--- src/rtl/bcd_multi_digit_counter.sv ---
// Parametrised multi-digit BCD up/down counter with validated parallel load,
// wrap-or-saturate limit handling and a combinational carry-out for cascading.
module bcd_multi_digit_counter #(
  parameter int unsigned DIGITS = 2,
  parameter bit          WRAP   = 1'b1
) (
  input  logic                  clk,
  input  logic                  reset,
  input  logic                  en,
  input  logic                  up,
  input  logic                  load,
  input  logic [4*DIGITS-1:0]   load_val,
  output logic [4*DIGITS-1:0]   q,
  output logic                  tc,
  output logic                  ovf,
  output logic                  load_err
);

  localparam int unsigned W = 4 * DIGITS;

  logic [W-1:0] q_q, q_d, q_step;
  logic         ovf_q, ovf_d;
  logic         load_err_q, load_err_d;
  logic         all_nine, all_zero, load_ok, limit, chain;

  always_comb begin
    all_nine = 1'b1;
    all_zero = 1'b1;
    load_ok  = 1'b1;
    q_step   = q_q;
    chain    = 1'b1;

    // Ripple the carry/borrow from digit 0; a digit steps only while every lower digit rolled over.
    for (int unsigned i = 0; i < DIGITS; i++) begin
      if (q_q[4*i +: 4] != 4'd9) all_nine = 1'b0;
      if (q_q[4*i +: 4] != 4'd0) all_zero = 1'b0;
      if (load_val[4*i +: 4] > 4'd9) load_ok = 1'b0;
      if (chain) begin
        if (up) begin
          if (q_q[4*i +: 4] == 4'd9) begin
            q_step[4*i +: 4] = 4'd0;
          end else begin
            q_step[4*i +: 4] = q_q[4*i +: 4] + 4'd1;
            chain = 1'b0;
          end
        end else begin
          if (q_q[4*i +: 4] == 4'd0) begin
            q_step[4*i +: 4] = 4'd9;
          end else begin
            q_step[4*i +: 4] = q_q[4*i +: 4] - 4'd1;
            chain = 1'b0;
          end
        end
      end
    end

    limit = (up & all_nine) | (~up & all_zero);
    tc    = en & ~load & limit;

    q_d        = q_q;
    ovf_d      = 1'b0;
    load_err_d = 1'b0;
    if (load) begin
      if (load_ok) q_d = load_val;
      else         load_err_d = 1'b1;
    end else if (en) begin
      ovf_d = limit;
      if (!limit || WRAP) q_d = q_step;
    end
  end

  always_ff @(posedge clk) begin
    if (reset) begin
      q_q        <= '0;
      ovf_q      <= 1'b0;
      load_err_q <= 1'b0;
    end else begin
      q_q        <= q_d;
      ovf_q      <= ovf_d;
      load_err_q <= load_err_d;
    end
  end

  assign q        = q_q;
  assign ovf      = ovf_q;
  assign load_err = load_err_q;

endmodule

--- config.mk ---
export PLATFORM = asap7
export DESIGN_NAME = bcd_multi_digit_counter
export DESIGN_NICKNAME = d
export VERILOG_FILES = /design/src/rtl/bcd_multi_digit_counter.sv
export SDC_FILE = /design/constraint.sdc
export NUM_CORES = 1
export LEC_CHECK = 0
export ABC_AREA = 1
export BUFFER_PORTS_ARGS = -buffer_cell BUFx3_ASAP7_75t_R
export CAP_MARGIN = 15
export CORE_MARGIN = 2
export CORE_UTILIZATION = 50
export CORNER = BC
export CTS_CLUSTER_DIAMETER = 50
export CTS_CLUSTER_SIZE = 40
export DETAILED_ROUTE_END_ITERATION = 12
export GPL_ROUTABILITY_DRIVEN = 0
export MAX_ROUTING_LAYER = M5
export PLACE_DENSITY_LB_ADDON = 0.2
export SLEW_MARGIN = 15
export SYNTH_ARGS = -nofsm -noshare
export SYNTH_HDL_FRONTEND = slang
export SYNTH_SLANG_ARGS = --single-unit
--- constraint.sdc ---
# times in ps, capacitances in fF
create_clock -name clk -period 400 [get_ports clk]
set_input_delay 20 -clock clk [delete_from_list [all_inputs] [get_ports clk]]
set_output_delay 20 -clock clk [all_outputs]
set_load 1 [all_outputs]
==> run summary, run 1 <==
### Status
* result of the run: completed

### Floorplanning
* Initial Utilization: 0.526
* core area: 30.0 um^2
* die outline width: 9.62 um
* chip height: 9.62 um
* overall die area: 92.6 um^2
* number of top-level pins: 24
* row count: 20

### Global route
* maximum number of pins on one net before global-route repair: 17
* vias in the first global route: 1167
* global-route total usage across every layer: 0.0582
* wire length of the first global-routing pass: 523 um
* total grt overflow: 0

### Critical path
* r2r startpoint: q[1]
* critical path launch point type: flip-flop
* CP max FO: 8
* sort of element at the end of the critical path: primary output
* critical path data arrival time: 194 ps
* critical path class: flip-flop to primary output
* number of cell instances on the worst register-to-register path: 7
* Worst EP required: 380 ps
* reg-to-reg critical path endpoint: q[4]
* slack of the worst reg-to-reg path: 224 ps

### Clock network
* CTS clock-pin slew for the worst setup and hold paths: 17 ps
* Inserted Clock Buffers: 3
* post-CTS setup buffer count: 0
* total number of H-tree levels: 1
* TritonCTS clock tree: built
* total of cells resized after clock tree synthesis: 0
* worst-case clock buffer depth: 2
* TritonCTS sink count: 10
* Root Buffer: BUFx2_ASAP7_75t_R
* count of hold-fix buffers inserted at cts: 1
* worst skew pair latency: 30 ps

### Logic synthesis
* Post-Synthesis Net Count: 155
* #FFs+latches synth: 10
* Post-Synthesis Cell Area: 15.8 um^2
* post-synthesis area per instance: 0.111 um^2
* cell taking the most area after synthesis: DFFHQNx1_ASAP7_75t_R
* Area contributors post-synth: DFFHQNx1_ASAP7_75t_R, AOI21x1_ASAP7_75t_R, NAND2x1_ASAP7_75t_R
* Seq/Total Area, Yosys: 0.185
* synthesized instance count: 142
* Netlist cell types: 22
* area share of the leading cell type in the synthesized netlist: 0.185
* Synthesis Warnings: 1

### Final layout
* FILL cells: 176
* area used by sequential logic in the layout: 2.92 um^2
* share of post-route cells with drive strength above 1: 0.329
* n_diodes: 0
* total non-filler cell area in the finished layout: 18.6 um^2
* area growth from synthesis to layout: 17.8%
* net count reported at finish: 175
* area of the multi-input gates: 11.3 um^2

### Power and ir drop
* maximum ir drop on the vdd rail: 3430 uV
* clock share of power: 0.210
* part of the total power dissipated in sequential elements: 0.338
* fraction of power consumed by combinational cells: 0.451
* P per Cell Area: 7910 nW/um^2
* switching fraction of total power: 0.414
* internal power: 86.3 uW
* power dissipated by switching net loads: 60.9 uW
* static leakage: 0.0110 uW

### Detailed routing
* M3 Wirelength: 140 um
* drt via density: 5.82
* number of DRC markers in iteration 0: 23
* remaining number of nets flagged by the antenna check after routing: 0
* drc violations: 0
* uppermost layer routed: M5
* Routed WL: 319 um
* M2 routed wirelength after detailed routing: 128 um
* vias post-DR: 1169
* first-pass iteration count of the detailed router: 2
* M4 layer wire length in the routed design: 40 um
* routed length per instance: 1.59 um

### STA
* Relative slew margins: 0.799
* Final setup violation count: 0
* Fmax: 4.67 GHz
* Setup TNS: 0 ps
* Final min period: 214 ps
* RSZ-0062 raised after global routing: false
* clock skew: 0.672 ps
* count of final hold-check violations: 0
* Final Cycle Share: 0.535
* worst hold slack after final layout: 10.3 ps
* number of slew-limit violations in the final report: 0
* slew at the pin closest to its max-slew limit: 64.5 ps

### Flow run
* number of max-capacitance violations reported: 0

### Worst hold path
* Min-Delay Startpoint: reset
* Hold Crit Depth: 3
* class of the tightest hold or removal check: input port to flip-flop
* endpoint of the worst hold-timing path: q[5]

### Placement
* area of placed instances: 18.2 um^2
* Port Buffer Count: 23
* half-perimeter wire length after detailed placement: 273 um

[power groups by stage]
stage | clock (uW) | combinational [uW] | sequential (uW)
floorplan | 0 | 60.2 | 46.0
global placement | 0 | 65.6 | 50.8
detailed placement | 0 | 66.4 | 51.1
CTS | 31.2 | 66.9 | 49.8
global route | 32.4 | 69.6 | 50.2
finish | 31.0 | 66.4 | 49.8
[layout by cell type (no fill, tap or decap)]
| master | count |
|---|---|
| BUFx3_ASAP7_75t_R | 23 |
| NOR2x1_ASAP7_75t_R | 19 |
| NAND2x1_ASAP7_75t_R | 19 |
| AOI21x1_ASAP7_75t_R | 19 |
| INVx1_ASAP7_75t_R | 15 |
| OAI21x1_ASAP7_75t_R | 14 |
| DFFHQNx1_ASAP7_75t_R | 10 |
| AND2x2_ASAP7_75t_R | 8 |
| AO21x1_ASAP7_75t_R | 5 |
| NOR2x2_ASAP7_75t_R | 4 |
| XOR2x2_ASAP7_75t_R | 4 |
| BUFx2_ASAP7_75t_R | 4 |
| NAND3x1_ASAP7_75t_R | 3 |
| NAND2x2_ASAP7_75t_R | 3 |
| INVx2_ASAP7_75t_R | 2 |
| AND3x1_ASAP7_75t_R | 2 |
| OA21x2_ASAP7_75t_R | 2 |
| INVx4_ASAP7_75t_R | 1 |
| NOR3x1_ASAP7_75t_R | 1 |
| OR2x2_ASAP7_75t_R | 1 |
| AOI211x1_ASAP7_75t_R | 1 |
| BUFx4f_ASAP7_75t_R | 1 |
[state kept, by name, indices dropped and copies added, names as in the netlist]
register and cells:
q 8, load_err 1, ovf 1
[stage by stage]
stage          utilization  std cells  total power, uW  setup WS, ps
4_1_cts              0.620        201              148           186
3_3_place_gp         0.606        196              116           224
3_5_place_dp         0.606        196              117           221
5_1_grt              0.620        201              152           179
2_1_floorplan            -        142              106           234
6_report             0.620        201              147           186
[how the worst max path moves through the flow]
stage	startpoint	end	slack (ps)
after floorplan	q[1]	q[6]	234
after global routing	q[4]	tc	179
after detailed placement	q[4]	tc	221
after global placement	q[4]	tc	224
final	q[4]	tc	186
after CTS	q[4]	tc	186
[cell families (layout without fill, tap and decap cells)]
logic type	Yosys count	count (layout)	synth area share
buf+inv	27	46	0.103
xor+xnor	4	4	0.0406
compound gates	41	41	0.295
simple gates	60	60	0.376
flops	10	10	0.185
[critical path, cell delays in order, from the launching register on]
cell and delay [ps]:
DFFHQNx1_ASAP7_75t_R 62, NAND2x1_ASAP7_75t_R 25, NOR2x1_ASAP7_75t_R 15, NAND2x1_ASAP7_75t_R 16, NOR2x1_ASAP7_75t_R 13, OA21x2_ASAP7_75t_R 19
BUFx3_ASAP7_75t_R 13
[cell usage after synthesis, drive strengths merged]
cell type,instances
XOR2,4
BUF,9
NOR2,23
AND2,8
OA21,2
NAND2,22
AO21,5
NAND3,3
AOI21,19
AND3,2
INV,18
AOI211,1
OAI21,14
NOR3,1
DFFHQN,10
OR2,1
[routing by layer]
metal | vias to the layer above | GRT usage
M1 | 484 | -
M2 | 617 | 0.0969
M3 | 55 | 0.0812
M4 | 13 | 0.0284
M5 | 0 | 0.0123
M6 | 0 | -
M7 | - | -
[cell type report]
cell class | instances | area share
inverter | 18 | 0.0462
tap | 40 | 0.0626
multi-input combinational | 105 | 0.605
clock buffer | 4 | 0.0180
sequential | 10 | 0.157
timing repair buffer | 24 | 0.112
(Power assumes the default switching activity.)
==> run 2, diff against run 1 <==
==> constraint.sdc (replaced) <==
# times in ps, capacitances in fF
create_clock -name clk -period 220 [get_ports clk]
set_input_delay 11 -clock clk [delete_from_list [all_inputs] [get_ports clk]]
set_output_delay 11 -clock clk [all_outputs]
set_load 1 [all_outputs]
==> run 2 against run 1 <==
Net effect:
- final area is 0.63% lower
- die area unchanged
- highest routed layer unchanged
- via count fell by 4.1%
- sequential power rose by 82%
- cell count is 0.50% lower
- largest cell class unchanged
- register-to-register slack got worse by 180 ps
- global-route usage is 0.32 points lower
==> run summary, run 2 (synthesis gave the netlist of run 1 again) <==
### STA
* Final setup violation count: 0, unchanged
* Relative slew margins: 0.802, +0.00370
* count of final hold-check violations: 0, unchanged
* Fmax: 4.99 GHz
* slew at the pin closest to its max-slew limit: 63.3 ps, -1.18 ps
* RSZ-0062 raised after global routing: false
* Final Cycle Share: 0.911
* Setup TNS: 0 ps, unchanged
* number of slew-limit violations in the final report: 0, unchanged
* final critical-path setup slack: 19.7 ps, -166 ps
* Final min period: 200 ps
* clock skew: 1.58 ps, +0.912 ps

### Detailed routing
* first-pass iteration count of the detailed router: 3, +1
* Routed WL: 301 um, -5.6%
* routed length per instance: 1.51 um, -5.2%
* vias post-DR: 1121, -4.1%
* number of DRC markers in iteration 0: 14, -39%
* remaining number of nets flagged by the antenna check after routing: 0, unchanged
* drt via density: 5.61, -3.6%
* drc violations: 0, unchanged

### Critical path
* series of cell instances along the critical path: NAND2x1 -> NOR2x1 -> NAND2x1 -> NOR2x1 -> OA21x2 -> BUFx3
* cell type of the slowest stage on the worst timing path: DFFHQNx1_ASAP7_75t_R
* sort of element at the end of the critical path: primary output
* r2r startpoint: q[1]
* critical path launch point type: flip-flop
* CP max FO: 8, unchanged
* reg-to-reg critical path endpoint: q[4]
* number of buffers and inverters on the critical path: 1, unchanged
* largest stage delay on the critical path: 61 ps, about the same
* slack of the worst reg-to-reg path: 45 ps, -180 ps
* number of cell instances on the worst register-to-register path: 7, unchanged
* critical path class: flip-flop to primary output
* critical path data arrival time: 189 ps, -5 ps
* Worst EP required: 209 ps, -171 ps
* kind of cell adding the most delay to the critical path: simple AND/OR/NAND/NOR gates

### Final layout
* n_diodes: 0, unchanged
* area of the multi-input gates: 11.3 um^2, unchanged
* share of post-route cells with drive strength above 1: 0.325, -0.00419
* FILL cells: 191, +8.5%
* area growth from synthesis to layout: 17.1%
* net count reported at finish: 175, unchanged
* total non-filler cell area in the finished layout: 18.5 um^2, -0.63%
* area used by sequential logic in the layout: 2.92 um^2, unchanged
* final core area utilization: 0.616, -0.00388
* most frequent standard cell in the layout excluding fill and tap cells: BUFx3_ASAP7_75t_R
* max reg flops: 8, unchanged
* most used cells in the layout excluding fill and tap cells: BUFx3_ASAP7_75t_R, NOR2x1_ASAP7_75t_R, NAND2x1_ASAP7_75t_R, AOI21x1_ASAP7_75t_R, INVx1_ASAP7_75t_R

### Worst hold path
* Hold Crit Depth: 3, unchanged
* class of the tightest hold or removal check: input port to flip-flop
* endpoint of the worst hold-timing path: q[3]
* Min-Delay Startpoint: reset

### Global route
* vias in the first global route: 1101, -5.7%
* maximum number of pins on one net before global-route repair: 17, unchanged
* global-route total usage across every layer: 0.0550, -0.00322
* wire length of the first global-routing pass: 502 um, -4.0%
* total grt overflow: 0, unchanged

### Floorplanning
* chip height: 9.62 um, unchanged
* number of top-level pins: 24, unchanged
* overall die area: 92.6 um^2, unchanged
* die outline width: 9.62 um, unchanged
* Initial Utilization: 0.526, unchanged
* row count: 20, unchanged
* core area: 30.0 um^2, unchanged

### Status
* result of the run: completed

### Flow run
* number of max-capacitance violations reported: 0, unchanged

### Placement
* Port Buffer Count: 23, unchanged
* pre-CTS setup slack: 44.3 ps, -177 ps
* half-perimeter wire length after detailed placement: 262 um, -4.1%
* area of placed instances: 18.2 um^2, unchanged

### Clock network
* TritonCTS sink count: 10, unchanged
* Root Buffer: BUFx2_ASAP7_75t_R
* Inserted Clock Buffers: 3, unchanged
* total number of H-tree levels: 1, unchanged
* total of cells resized after clock tree synthesis: 0, unchanged
* TritonCTS clock tree: built
* worst-case clock buffer depth: 2, unchanged
* worst skew pair latency: 29 ps, about the same
* CTS clock-pin slew for the worst setup and hold paths: 14 ps, -3 ps

### Power and ir drop
* maximum ir drop on the vdd rail: 6500 uV, +90%
* P per Cell Area: 13600 nW/um^2, +72%
* static leakage: 0.0109 uW, -0.79%

[run 2: cell types whose count changed in the layout (fill, tap and decap cells not counted)]
cell and delta:
BUFx4f_ASAP7_75t_R -1
[run 2: power breakdown]
part	internal [uW]	leakage (uW)	switching, uW
combinational	50.6	0.00918	69.6
sequential	77.3	0.00162	13.2
clock	18.4	0.000130	23.1
total	146	0.0109	106
[run 2: final cells by class]
class / count / area share
Clock buffer: 3 / 0.0118
Inverter: 18 / 0.0465
Multi-Input combinational cell: 105 / 0.608
Sequential cell: 10 / 0.158
Tap cell: 40 / 0.0630
Timing Repair Buffer: 24 / 0.113
[run 2: worst register-to-register path, stage delays in order, from the launching register on]
cell,delay [ps]
DFFHQNx1_ASAP7_75t_R,51
NAND2x1_ASAP7_75t_R,25
NOR2x2_ASAP7_75t_R,15
NAND2x1_ASAP7_75t_R,19
NOR2x1_ASAP7_75t_R,12
OAI21x1_ASAP7_75t_R,20
OAI21x1_ASAP7_75t_R,12
AOI21x1_ASAP7_75t_R,11
[run 2: routing by layer]
layer	routed length, um	part of all wire	global-route usage
M6	0	0	-
M3	126	0.42	0.0703
M4	35	0.12	0.0261
M5	8	0.027	0.0114
M2	131	0.44	0.0997
M7	0	0	-
[run 2: per-stage QoR]
| step | hold slack [ps] | total power (uW) | std cells |
|---|---|---|---|
| after floorplan | 23.9 | 193 | 142 |
| after global placement | 23.8 | 212 | 196 |
| after detailed placement | 24.5 | 213 | 196 |
| after CTS | 2.98 | 254 | 200 |
| after global routing | 3.52 | 262 | 200 |
| final | 3.45 | 252 | 200 |
[run 2: repair_timing]
action / 4_1_cts / 5_1_grt
setup buffers: 0 / 0
hold buffers: 1 / 0
endpoints found under the hold margin: 5 / 0
[run 2: worst max-delay path by stage]
| stage | start | cells after the start | end |
|---|---|---|---|
| floorplan | q[1] | 7 | q[6] |
| global placement | q[1] | 7 | q[6] |
| detailed placement | q[1] | 7 | q[6] |
| CTS | q[4] | 6 | tc |
| global route | q[4] | 6 | tc |
| finish | q[4] | 6 | tc |
==> run 3, diff against run 2 <==
--- a/config.mk
+++ b/config.mk
@@ -6,10 +6,10 @@
 export NUM_CORES = 1
 export LEC_CHECK = 0
 export ABC_AREA = 1
-export BUFFER_PORTS_ARGS = -buffer_cell BUFx3_ASAP7_75t_R
+export BUFFER_PORTS_ARGS = -buffer_cell BUFx4_ASAP7_75t_R
 export CAP_MARGIN = 15
 export CORE_MARGIN = 2
-export CORE_UTILIZATION = 50
+export CORE_UTILIZATION = 56
 export CORNER = BC
 export CTS_CLUSTER_DIAMETER = 50
 export CTS_CLUSTER_SIZE = 40
==> constraint.sdc (replaced) <==
# times in ps, capacitances in fF
create_clock -name clk -period 200 [get_ports clk]
set_input_delay 10 -clock clk [delete_from_list [all_inputs] [get_ports clk]]
set_output_delay 10 -clock clk [all_outputs]
set_load 1 [all_outputs]
==> run 3 against run 2 <==
Net effect:
- die area fell by 6.3%
- final area rose by 3.6%
- count of clock-buffer cells in the layout did not move
- critical path type unchanged
==> run summary, run 3 (synthesis gave the netlist of run 1 again) <==
### Clock network
* CTS clock-pin slew for the worst setup and hold paths: 14 ps, about the same
* Root Buffer: BUFx2_ASAP7_75t_R
* worst skew pair latency: 29 ps, about the same
* total number of H-tree levels: 1, unchanged
* TritonCTS clock tree: built
* worst-case clock buffer depth: 2, unchanged
* TritonCTS sink count: 10, unchanged
* Inserted Clock Buffers: 3, unchanged

### Floorplanning
* row count: 19, -5.0%
* core area: 26.9 um^2, -11%
* overall die area: 86.7 um^2, -6.3%
* Initial Utilization: 0.588, +0.0620
* die outline width: 9.31 um, -3.2%
* chip height: 9.31 um, -3.2%
* number of top-level pins: 24, unchanged

### Final layout
* max reg flops: 8, unchanged
* n_diodes: 0, unchanged
* most frequent standard cell in the layout excluding fill and tap cells: BUFx4_ASAP7_75t_R
* area used by sequential logic in the layout: 2.96 um^2, +1.5%
* area of the multi-input gates: 11.3 um^2, unchanged
* net count reported at finish: 179, +2.3%
* most used cells in the layout excluding fill and tap cells: BUFx4_ASAP7_75t_R, NOR2x1_ASAP7_75t_R, NAND2x1_ASAP7_75t_R, AOI21x1_ASAP7_75t_R, INVx1_ASAP7_75t_R
* final core area utilization: 0.714, +0.0975
* FILL cells: 158, -17%
* area growth from synthesis to layout: 21.3%
* share of post-route cells with drive strength above 1: 0.360, +0.0348

### Detailed routing
* drc violations: 0, unchanged
* first-pass iteration count of the detailed router: 2, -1
* routed length per instance: 1.56 um, +3.6%
* drt via density: 5.93, +5.7%
* number of DRC markers in iteration 0: 17, +3
* remaining number of nets flagged by the antenna check after routing: 0, unchanged
* vias post-DR: 1197, +6.8%
* Routed WL: 315 um, +4.7%

### Power and ir drop
* static leakage: 0.0117 uW, +6.8%
* P per Cell Area: 14900 nW/um^2, +9.5%
* maximum ir drop on the vdd rail: 7560 uV, +16%
* Power Total: 286 uW, +14%

### Placement
* half-perimeter wire length after detailed placement: 268 um, +2.3%
* Port Buffer Count: 23, unchanged

### Global route
* layer with the highest usage: M2
* maximum number of pins on one net before global-route repair: 17, unchanged
* M4 usage in global routing: 0.0291, +0.00302
* vias in the first global route: 1139, +3.5%
* wire length of the first global-routing pass: 528 um, +5.2%
* M3 GRT Util: 0.0833, +0.0130
* total grt overflow: 0, unchanged
* global-route total usage across every layer: 0.0592, +0.00428
* M2 layer usage reported by global route: 0.101, +0.00132

### Worst hold path
* class of the tightest hold or removal check: input port to flip-flop

### STA
* Fmax: 5.13 GHz
* Relative slew margins: 0.831, +0.0284
* Final min period: 195 ps
* clock skew: 1.27 ps, -0.313 ps
* Setup TNS: 0 ps, unchanged
* Final Cycle Share: 0.975
* Final setup violation count: 0, unchanged
* slew at the pin closest to its max-slew limit: 54.2 ps, -9.08 ps
* number of slew-limit violations in the final report: 0, unchanged
* RSZ-0062 raised after global routing: false
* count of final hold-check violations: 0, unchanged

### Critical path
* critical path class: flip-flop to primary output
* sort of element at the end of the critical path: primary output
* critical path launch point type: flip-flop
* critical path data arrival time: 185 ps, -4 ps
* CP max FO: 6, -2
* Worst EP required: 190 ps, -19 ps

### Status
* result of the run: completed

### Flow run
* number of max-capacitance violations reported: 0, unchanged

==> run 3: changes by cell type in the layout (fill, tap and decap cells not counted) <==
cell	change
DFFHQNx1_ASAP7_75t_R	-3
DFFHQNx2_ASAP7_75t_R	+3
BUFx4_ASAP7_75t_R	+23
BUFx3_ASAP7_75t_R	-19
==> run 3: layout make-up <==
cell class                      count  share of cell area
Clock buffer                        3              0.0114
Inverter                           18              0.0449
Multi-Input combinational cell    105               0.587
Sequential cell                    10               0.154
Tap cell                           38              0.0578
Timing Repair Buffer               28               0.144
==> run 3: repair_timing <==
item                                   CTS  global route
gates resized for setup                  0             3
hold buffers                             1             0
setup buffers                            0             3
endpoints found under the hold margin    5             0
setup endpoints to repair                0             1
==> run 3: report_power, final <==
part / internal [uW] / switching (uW) / leakage, uW / total, uW
Clock: 20.2 / 25.9 / 0.000130 / 46.2
Combinational: 62.4 / 79.0 / 0.00979 / 141
Sequential: 85.7 / 13.2 / 0.00174 / 98.8
==> run 3: per-layer routing <==
| metal | routed length [um] | vias to the layer above | share of wire |
|---|---|---|---|
| M1 | - | 491 | - |
| M2 | 123 | 643 | 0.39 |
| M3 | 144 | 56 | 0.46 |
| M4 | 40 | 7 | 0.13 |
| M5 | 6 | 0 | 0.019 |
| M6 | 0 | 0 | 0 |
| M7 | 0 | - | 0 |
==> run 3: final timing paths <==
kind,start,to,slack [ps],cells past startpoint
setup reg to reg,q[2],q[6],32,7
hold reg to reg,q[4],q[4],50,1
setup / recovery,q[4],tc,5,6
hold / removal,reset,q[3],7,3
==> run 3: through the flow <==
step | setup WS, ps | instance area (um^2) | std cells | hold WS, ps
after global placement | 29.1 | 18.6 | 195 | 27.5
final | 4.94 | 19.2 | 202 | 7.49
after detailed placement | 23.7 | 18.6 | 195 | 27.4
after floorplan | 33.9 | 15.8 | 142 | 22.9
after global routing | 0.211 | 19.2 | 202 | 7.08
after CTS | 1.48 | 18.9 | 199 | 6.14
==> run 3: worst max-delay path: stages, from the launching register on <==
cell	delay (ps)
DFFHQNx2_ASAP7_75t_R	54
BUFx3_ASAP7_75t_R	22
NOR2x1_ASAP7_75t_R	11
AND2x2_ASAP7_75t_R	18
AND3x1_ASAP7_75t_R	16
OA21x2_ASAP7_75t_R	17
BUFx4_ASAP7_75t_R	18
